**config.mk**
```make
export PLATFORM = asap7
export DESIGN_NAME = demux_1_2_32bits
export DESIGN_NICKNAME = d
export VERILOG_FILES = /design/src/rtl/demux_1_2_32bits.sv
export SDC_FILE = /design/constraint.sdc
export NUM_CORES = 1
export LEC_CHECK = 0
export BUFFER_PORTS_ARGS = -buffer_cell BUFx2_ASAP7_75t_R
export CORE_ASPECT_RATIO = 2
export CORE_MARGIN = 0.75
export CORE_UTILIZATION = 35
export CORNER = WC
export CTS_CLUSTER_SIZE = 25
export DETAILED_ROUTE_END_ITERATION = 12
export MAX_ROUTING_LAYER = M5
export SYNTH_ARGS = -nofsm -noshare
export SYNTH_HDL_FRONTEND = slang
export SYNTH_SLANG_ARGS = --single-unit
```
**constraint.sdc**
```tcl
# times in ps, capacitances in fF
create_clock -name clk -period 630 [get_ports clk]
set_input_delay 31.5 -clock clk [delete_from_list [all_inputs] [get_ports clk]]
set_output_delay 31.5 -clock clk [all_outputs]
set_load 1 [all_outputs]
```
**src/rtl/demux_1_2_32bits.sv**
```systemverilog
// demux_1_2_32bits: 1-to-2 stream demultiplexer with one FIFO per lane.
// Each accepted word is steered by Sel into lane A (Sel=0) or lane B (Sel=1).
// Each lane drains through its own valid/ready handshake.
//
// Optional build macro DEMUX_1_2_PARITY_EN:
//   - adds the A_Par and B_Par outputs;
//   - stores the even parity (XOR-reduction) of each word next to the word.

// One lane FIFO: DEPTH entries, with a registered occupancy counter.
// The output is the head entry, gated to zero while the lane is empty.
module demux_1_2_lane #(
    parameter int WIDTH = 32,
    parameter int DEPTH = 4,
    parameter int LVL_W = 3
) (
    input  logic             clk,
    input  logic             rst_n,
    input  logic             flush_i,
    input  logic             push_i,
    input  logic [WIDTH-1:0] data_i,
`ifdef DEMUX_1_2_PARITY_EN
    input  logic             par_i,
    output logic             par_o,
`endif
    input  logic             pop_i,
    output logic [WIDTH-1:0] out_o,
    output logic             valid_o,
    output logic [LVL_W-1:0] level_o,
    output logic             full_o
);

    localparam int PTR_W = $clog2(DEPTH);

    logic [WIDTH-1:0] mem_q [DEPTH];
`ifdef DEMUX_1_2_PARITY_EN
    logic             par_q [DEPTH];
`endif
    logic [PTR_W-1:0] wr_q;
    logic [PTR_W-1:0] wr_d;
    logic [PTR_W-1:0] rd_q;
    logic [PTR_W-1:0] rd_d;
    logic [LVL_W-1:0] lvl_q;
    logic [LVL_W-1:0] lvl_d;
    logic             push_s;
    logic             pop_s;
    logic             empty_s;

    assign empty_s = (lvl_q == {LVL_W{1'b0}});
    assign full_o  = (lvl_q == LVL_W'(DEPTH));
    assign valid_o = !empty_s;
    assign level_o = lvl_q;

    // Qualify the handshakes.
    // A flush discards both the push and the pop of that cycle.
    always_comb begin
        push_s = 1'b0;
        pop_s  = 1'b0;
        if (flush_i) begin
            push_s = 1'b0;
            pop_s  = 1'b0;
        end else begin
            push_s = push_i && !full_o;
            pop_s  = pop_i && !empty_s;
        end
    end

    // Next-state pointers and level.
    // Pointers wrap naturally at PTR_W bits.
    always_comb begin
        wr_d  = wr_q;
        rd_d  = rd_q;
        lvl_d = lvl_q;
        if (flush_i) begin
            wr_d  = {PTR_W{1'b0}};
            rd_d  = {PTR_W{1'b0}};
            lvl_d = {LVL_W{1'b0}};
        end else begin
            if (push_s) begin
                wr_d = wr_q + PTR_W'(1);
            end else begin
                wr_d = wr_q;
            end
            if (pop_s) begin
                rd_d = rd_q + PTR_W'(1);
            end else begin
                rd_d = rd_q;
            end
            case ({push_s, pop_s})
                2'b10:   lvl_d = lvl_q + LVL_W'(1);
                2'b01:   lvl_d = lvl_q - LVL_W'(1);
                default: lvl_d = lvl_q;
            endcase
        end
    end

    // Pointer and level registers.
    always_ff @(posedge clk or negedge rst_n) begin
        if (!rst_n) begin
            wr_q  <= {PTR_W{1'b0}};
            rd_q  <= {PTR_W{1'b0}};
            lvl_q <= {LVL_W{1'b0}};
        end else begin
            wr_q  <= wr_d;
            rd_q  <= rd_d;
            lvl_q <= lvl_d;
        end
    end

    // Entry storage.
    // It is written at the tail on an accepted push.
    always_ff @(posedge clk or negedge rst_n) begin
        if (!rst_n) begin
            for (int i = 0; i < DEPTH; i++) begin
                mem_q[i] <= {WIDTH{1'b0}};
`ifdef DEMUX_1_2_PARITY_EN
                par_q[i] <= 1'b0;
`endif
            end
        end else if (push_s) begin
            mem_q[wr_q] <= data_i;
`ifdef DEMUX_1_2_PARITY_EN
            par_q[wr_q] <= par_i;
`endif
        end
    end

    // Present the head entry.
    // It is forced to zero while the lane is empty.
    always_comb begin
        out_o = {WIDTH{1'b0}};
`ifdef DEMUX_1_2_PARITY_EN
        par_o = 1'b0;
`endif
        if (!empty_s) begin
            out_o = mem_q[rd_q];
`ifdef DEMUX_1_2_PARITY_EN
            par_o = par_q[rd_q];
`endif
        end else begin
            out_o = {WIDTH{1'b0}};
`ifdef DEMUX_1_2_PARITY_EN
            par_o = 1'b0;
`endif
        end
    end

endmodule

// Top level: lane steering plus the shared In_Ready.
module demux_1_2_32bits #(
    parameter int WIDTH = 32,
    parameter int DEPTH = 4,
    parameter int LVL_W = 3
) (
    input  logic             clk,
    input  logic             rst_n,
    input  logic             Flush,
    input  logic [WIDTH-1:0] In,
    input  logic             Sel,
    input  logic             In_Valid,
    output logic             In_Ready,
    output logic [WIDTH-1:0] A_Out,
    output logic             A_Valid,
    input  logic             A_Ready,
    output logic [LVL_W-1:0] A_Level,
    output logic [WIDTH-1:0] B_Out,
    output logic             B_Valid,
    input  logic             B_Ready,
    output logic [LVL_W-1:0] B_Level
`ifdef DEMUX_1_2_PARITY_EN
    ,
    output logic             A_Par,
    output logic             B_Par
`endif
);

`ifdef DEMUX_1_2_PARITY_EN
    // Even parity of a data word (XOR-reduction).
    function automatic logic even_par(input logic [WIDTH-1:0] d);
        return ^d;
    endfunction

    logic in_par_s;
    assign in_par_s = even_par(In);
`endif

    logic a_full_s;
    logic b_full_s;
    logic a_push_s;
    logic b_push_s;

    // In_Ready follows only the selected lane's full flag and Flush.
    // A pop in the same cycle does not open a full lane.
    always_comb begin
        In_Ready = 1'b0;
        if (Flush) begin
            In_Ready = 1'b0;
        end else if (Sel) begin
            In_Ready = !b_full_s;
        end else begin
            In_Ready = !a_full_s;
        end
    end

    assign a_push_s = In_Valid && In_Ready && !Sel;
    assign b_push_s = In_Valid && In_Ready && Sel;

    demux_1_2_lane #(.WIDTH(WIDTH), .DEPTH(DEPTH), .LVL_W(LVL_W)) u_lane_a (
        .clk     (clk),
        .rst_n   (rst_n),
        .flush_i (Flush),
        .push_i  (a_push_s),
        .data_i  (In),
`ifdef DEMUX_1_2_PARITY_EN
        .par_i   (in_par_s),
        .par_o   (A_Par),
`endif
        .pop_i   (A_Ready),
        .out_o   (A_Out),
        .valid_o (A_Valid),
        .level_o (A_Level),
        .full_o  (a_full_s)
    );

    demux_1_2_lane #(.WIDTH(WIDTH), .DEPTH(DEPTH), .LVL_W(LVL_W)) u_lane_b (
        .clk     (clk),
        .rst_n   (rst_n),
        .flush_i (Flush),
        .push_i  (b_push_s),
        .data_i  (In),
`ifdef DEMUX_1_2_PARITY_EN
        .par_i   (in_par_s),
        .par_o   (B_Par),
`endif
        .pop_i   (B_Ready),
        .out_o   (B_Out),
        .valid_o (B_Valid),
        .level_o (B_Level),
        .full_o  (b_full_s)
    );

endmodule

```
==> metrics.cfg, run 1 <==
[logic_synthesis]
syn-mean-instance-area_um2 = 0.136
syn_inst = 1623
async_flop_share_pct = 100
synth_seq_cells = 270
synth_area_leaders = DFFASRHQNx1 46%, OA21x2 10%, OA211x2 7.0%
yosys.area.top_type_share_pct = 46.4
synth.largest_area_cell = DFFASRHQNx1
ys_types = 34
synth.top_cells.by_count = 270 x DFFASRHQNx1, 270 x INVx1, 227 x OA21x2, 134 x OR4x1
syn-cell-area_um2 = 221
synth-seq-area-share_pct = 46.4
synthFlopType = DFFASRHQNx1
yosys_warnings = 1

[clock_tree]
cts_sinks = 270
cts_setup_buffers = 0
clockRootBuffer = BUFx8
clkLatencyLatePin_ps = 123
htree_num_levels = 1
hold_buffers = 64
clkTransAtPathRegs_ps = 26
cts_tree = done
clock_path_buffers = 3
numCtsBuffers = 15

[timing]
rsz0062_at_grt = no
worst_slew_pin_slew_ps = 237
maxSlewHeadroom_pct = 25.9
timing_hold_violations_final = 0
final.setup.tns_ps = 0
finalSetupViolCount = 0
slew_violations = 0
fin_crit_sh_pct = 95.3
fin_skew_ps = 11.7
max_freq_mhz = 1670
fin_crit_ps = 600

[power_and_ir_drop]
internal_power_mw = 0.594
power_frac_seq_pct = 44.0
total_power_mw = 0.864
swShare_pct = 30.9
clkPwrFrac_pct = 32.6
p_sw_mw = 0.267
powerDensity_mw_per_mm2 = 3450
peakVddDrop_mv = 1.60
p_comb_share_pct = 23.4
p_leak_nw = 2610

[routing]
vias_per_cell = 7.51
drtIter0Drc = 430
final_antenna_net_count = 0
drt-total-wl_um = 5850
vias = 16800
drc = 0
wl_per_cell_um = 2.61
dr.pass1.iters = 4

[min_path]
hold_path.class = in2reg

[finish]
syn_to_final_growth_pct = 13.4
fillerInstances = 3141
drive_gt1_share_pct = 33.5
nNetsFinal = 2009
antennaDiodeCount = 0
stdcell_area_um2 = 250

[run_status]
outcome = finished clean

[placement]
gp_congestion = 0.623
hpwlAfterDp_um = 3710
postPlaceCellArea_um2 = 240
port_buffers = 111

[global_routing]
overflow = 0
grt_max_degree = 75
grt_pass1_vias = 15200
grt_pass1_wl_um = 8780
grt_usage_pct = 12.8

[worst_setup_path]
cp-start-kind = register
arrival_ps = 569
required_ps = 599
crit_type = reg2out
crit_path_max_fanout = 19
critPathCaptureType = output port

[floorplanning]
die_area_um2 = 713
fp.dieW_um = 19.3
core_area_um2 = 626
ios = 112
die_y_um = 37.0
rows = 131
initial_utilization_pct = 35.2

[run]
cap_violations = 0

-- metal layers --
layer	vias up	wire length [µm]	GRT usage, %
M7	-	0	-
M6	0	0	-
M5	0	91	1.44
M4	71	557	1.87
M3	1067	3220	22.5
M2	9622	1990	21.4
M1	6066	-	-
-- worst paths after layout --
path	cells after the start	slack, ps	from	to
worst max-delay path	4	30	u_lane_a.level_o[0]$_DFFE_PN0P_	A_Out[8]
worst max register to register	5	115	u_lane_b.level_o[2]$_DFFE_PN0P_	u_lane_b.mem_q[10]$_DFFE_PN0P_
worst min-delay path	4	3	In[27]	u_lane_b.mem_q[123]$_DFFE_PN0P_
max in group asynchronous	5	509	rst_n	u_lane_a.mem_q[125]$_DFFE_PN0P_
min in group asynchronous	5	20	rst_n	u_lane_a.mem_q[14]$_DFFE_PN0P_
worst min register to register	2	101	u_lane_b.mem_q[89]$_DFFE_PN0P_	u_lane_b.mem_q[89]$_DFFE_PN0P_
-- sequential cells by signal, summed over array words and instances, names as in the netlist --
register	flops
u_lane_b.level_o	3
u_lane_b.rd_q	2
u_lane_a.mem_q	128
u_lane_a.wr_q	2
u_lane_b.mem_q	128
u_lane_a.level_o	3
u_lane_b.wr_q	2
u_lane_a.rd_q	2
-- worst max-delay path, stage by stage, from the launching register on --
cell	delay [ps]
DFFASRHQNx1	144
NAND3x1	123
BUFx3	92
OA21x2	49
BUFx2	29
-- through the flow --
| step | std cells | util (%) | setup slack (ps) | hold slack (ps) |
|---|---|---|---|---|
| 2_1_floorplan | 1892 | - | 234 | 3.25 |
| 3_3_place_gp | 2150 | 38.3 | 138 | 57.1 |
| 3_5_place_dp | 2150 | 38.3 | 126 | 57.0 |
| 4_1_cts | 2240 | 39.9 | 28.6 | 0.250 |
| 5_1_grt | 2241 | 40.0 | 9.88 | 0.434 |
| 6_report | 2241 | 40.0 | 29.8 | 2.71 |
-- layout by cell type, fill, tap and decap left out, drive strengths merged, types with 2 or more instances in the layout --
cell type | netlist | layout
DFFASRHQN | 270 | 270
AND3 | 11 | 11
AND4 | 103 | 103
OA211 | 132 | 132
OR3 | 6 | 6
NAND2 | 132 | 132
OA21 | 227 | 227
OR5 | 34 | 34
BUF | 168 | 251
AND2 | 6 | 6
OR4 | 135 | 135
INV | 275 | 279
NOR2 | 3 | 3
NOR3 | 3 | 3
AOI21 | 7 | 7
AO21 | 101 | 101
NAND3 | 2 | 2
TIEHI | 1 | 270
XNOR2 | 2 | 2
-- layout make-up --
type	count	area [µm²]	area share, %
inverters	275	12.1	4.85
clock inverters	4	0.437	0.175
clock buffers	22	5.35	2.14
tie cells	270	11.8	4.72
well taps	262	7.64	3.05
multi-input cells	909	92.7	37.0
repair buffers	229	17.9	7.14
flip-flops and latches	270	102	40.9
-- power by group through the flow --
stage / clock [mW] / sequential [mW] / combinational [mW]
final: 0.281 / 0.380 / 0.202
after global routing: 0.295 / 0.383 / 0.214
after CTS: 0.284 / 0.381 / 0.201
after detailed placement: 0 / 0.387 / 0.194
after global placement: 0 / 0.386 / 0.193
after floorplan: 0 / 0.382 / 0.158
-- cell families (layout without fill, tap and decap cells) --
| kind of cell | after synthesis | in the layout | share of synthesized area, % |
|---|---|---|---|
| other cells | 1 | 270 | 0.0198 |
| flops | 270 | 270 | 46.4 |
| compound gates | 472 | 472 | 22.4 |
| simple gates | 435 | 435 | 19.5 |
| buf+inv | 443 | 530 | 11.6 |
| xor+xnor | 2 | 2 | 0.145 |
Note: power is estimated with default switching activity, not from simulation.
==> run 2: changes to the inputs <==
==> constraint.sdc (replaced) <==
# times in ps, capacitances in fF
create_clock -name clk -period 715 [get_ports clk]
set_input_delay 35.75 -clock clk [delete_from_list [all_inputs] [get_ports clk]]
set_output_delay 35.75 -clock clk [all_outputs]
set_load 1 [all_outputs]
==> run 2 against run 1 <==
Global-route usage up 0.096 points. Flip-flop and latch count unchanged. Core utilization down 0.30 points. Cell count down 1.0%. Non-clock buffer count down 23. Final area down 0.75%. Critical path type unchanged.
==> metrics.cfg, run 2 (synthesis results as in run 1) <==
[clock_tree]
htree_num_levels = 1  ; unchanged
hold_buffers = 43  ; -33%
cts_setup_buffers = 0  ; unchanged
clock_path_buffers = 3  ; unchanged
numCtsBuffers = 15  ; unchanged
clkTransAtPathRegs_ps = 27  ; about the same
cts_sinks = 270  ; unchanged
cts_tree = done
clkLatencyLatePin_ps = 123  ; about the same
clockRootBuffer = BUFx8

[worst_setup_path]
ff2ff_setup_slack_ps = 172  ; +57 ps
reg2reg_depth = 6  ; +1
cpPeakStageDelay_ps = 137  ; -7 ps
required_ps = 679  ; +81 ps
cp-start-kind = register
crit_path_top_delay_cell = DFFASRHQNx1
reg2reg_from = u_lane_b.level_o[2]$_DFFE_PN0P_
critPathCaptureType = output port
worstPathCellList = NAND3x1 -> BUFx3 -> OA21x2 -> BUFx2
crit_path_max_fanout = 24  ; +5
crit_type = reg2out
rr_endpoint = u_lane_b.mem_q[110]$_DFFE_PN0P_
arrival_ps = 578  ; +9 ps

[routing]
final_antenna_net_count = 0  ; unchanged
dr.pass1.iters = 4  ; unchanged
drc = 0  ; unchanged
vias = 16900  ; +0.15%
drtIter0Drc = 375  ; -13%
drt-total-wl_um = 5900  ; +0.85%
wl_per_cell_um = 2.66  ; +1.9%
vias_per_cell = 7.60  ; +1.2%

[run_status]
outcome = finished clean

[placement]
hpwlAfterDp_um = 3690  ; -0.52%
postPlaceCellArea_um2 = 239  ; -0.23%
pre_cts_slack_ps = 166  ; +39.9 ps
gp_congestion = 0.624  ; +0.18%
port_buffers = 111  ; unchanged
placed_cells = 2146  ; -0.19%

[timing]
final.setup.tns_ps = 0  ; unchanged
fin_crit_sh_pct = 85.8
maxSlewHeadroom_pct = 3.81  ; -22 points
max_freq_mhz = 1630
slew_violations = 0  ; unchanged
fin_crit_ps = 614
worst_slew_pin_slew_ps = 308  ; +70.8 ps
timing_hold_violations_final = 0  ; unchanged
whs_ps = 6.24  ; +3.53 ps
finalSetupViolCount = 0  ; unchanged
rsz0062_at_grt = no
fin_skew_ps = 10.1  ; -1.54 ps
setup_slack_ps = 101  ; +71.4 ps

[finish]
multi_input_area_um2 = 92.7  ; unchanged
stdcell_count = 2218  ; -1.0%
finish.utilization_pct = 39.7  ; -0.30 points
final_cell_mix = 270 x DFFASRHQNx1, 270 x TIEHIx1, 268 x INVx1
seqCellArea_um2 = 102  ; unchanged
syn_to_final_growth_pct = 12.6
stdcell_area_um2 = 248  ; -0.75%
nNetsFinal = 1986  ; -1.1%
fillerInstances = 3138  ; -0.096%
top_regs = u_lane_a.mem_q (128), u_lane_b.mem_q (128)
antennaDiodeCount = 0  ; unchanged
drive_gt1_share_pct = 32.7  ; -0.78 points

[global_routing]
grtUsagem3_pct = 22.3  ; -0.21 points
grt_max_degree = 86  ; +15%
grt_pass1_wl_um = 8830  ; +0.66%
grt_util_m2_pct = 22.4  ; +0.98 points
m4_usage_pct = 1.41  ; -0.46 points
overflow = 0  ; unchanged
grt_usage_pct = 12.9  ; +0.096 points
grt_pass1_vias = 15200  ; -0.37%
top_usage_layer = M2

[floorplanning]
core_area_um2 = 626  ; unchanged
fp.dieW_um = 19.3  ; unchanged
ios = 112  ; unchanged
die_y_um = 37.0  ; unchanged
die_area_um2 = 713  ; unchanged
initial_utilization_pct = 35.2  ; unchanged
rows = 131  ; unchanged

[min_path]
min_to = u_lane_b.mem_q[99]$_DFFE_PN0P_
hold_path.class = in2reg
min_from = In[3]
hold_depth = 4  ; unchanged

[power_and_ir_drop]
total_power_mw = 0.762  ; -12%
swShare_pct = 30.8  ; -0.091 points
internal_power_mw = 0.525  ; -12%
peakVddDrop_mv = 1.55  ; -3.2%
powerDensity_mw_per_mm2 = 3070  ; -11%
clkPwrFrac_pct = 32.8  ; +0.2 points
power_frac_seq_pct = 44.0  ; about the same
p_sw_mw = 0.235  ; -12%
p_leak_nw = 2580  ; -1.4%
p_comb_share_pct = 23.2  ; -0.2 points

[run]
cap_violations = 0  ; unchanged

[run 2: changes by cell type in the layout (fill, tap and decap cells not counted), moves of 2 or more]
cell / before / now
BUFx2: 205 / 190
BUFx3: 11 / 6
BUFx6f: 7 / 5
INVx4: 0 / 2
[run 2: worst max-delay path by stage]
stage	startpoint	to	slack, ps	cells after the start
after global placement	Flush	u_lane_a.mem_q[29]$_DFFE_PN0P_	177	6
after detailed placement	Flush	u_lane_a.mem_q[24]$_DFFE_PN0P_	166	6
after global routing	u_lane_b.level_o[1]$_DFFE_PN0P_	B_Out[12]	77	4
final	u_lane_b.level_o[0]$_DFFE_PN0P_	B_Out[16]	101	4
after CTS	u_lane_b.level_o[0]$_DFFE_PN0P_	B_Out[16]	93	4
after floorplan	u_lane_a.level_o[2]$_DFFE_PN0P_	u_lane_a.wr_q[0]$_DFFE_PN0P_	319	6
[run 2: worst max-delay path, delay by kind of cell, from the launching register on]
| kind | cells | cell delay, ps |
|---|---|---|
| buffers and inverters | 2 | 132 |
| AOI/OAI and AO/OA | 1 | 55 |
| DFF | 1 | 137 |
| and+or+nand+nor | 1 | 123 |
[run 2: power by group through the flow]
stage,Combinational (mW),Clock (mW),Sequential [mW]
finish,0.177,0.250,0.335
global route,0.187,0.262,0.337
CTS,0.176,0.251,0.335
detailed placement,0.171,0,0.341
global placement,0.169,0,0.340
floorplan,0.139,0,0.337
[run 2: layout make-up]
| cell class | count | share of cell area (%) |
|---|---|---|
| Clock inverter | 3 | 0.129 |
| Clock buffer | 23 | 2.22 |
| Timing Repair Buffer | 206 | 6.41 |
| Inverter | 275 | 4.89 |
| Multi-Input combinational cell | 909 | 37.3 |
| Tie cell | 270 | 4.75 |
| Sequential cell | 270 | 41.2 |
| Tap cell | 262 | 3.08 |
[run 2: per-layer routing]
metal	part of all wire, %	routed length, µm	vias up
M1	-	-	6020
M2	36	2100	9704
M3	54	3200	1062
M4	8.6	505	65
M5	1.7	100	0
M6	0	0	0
M7	0	0	-
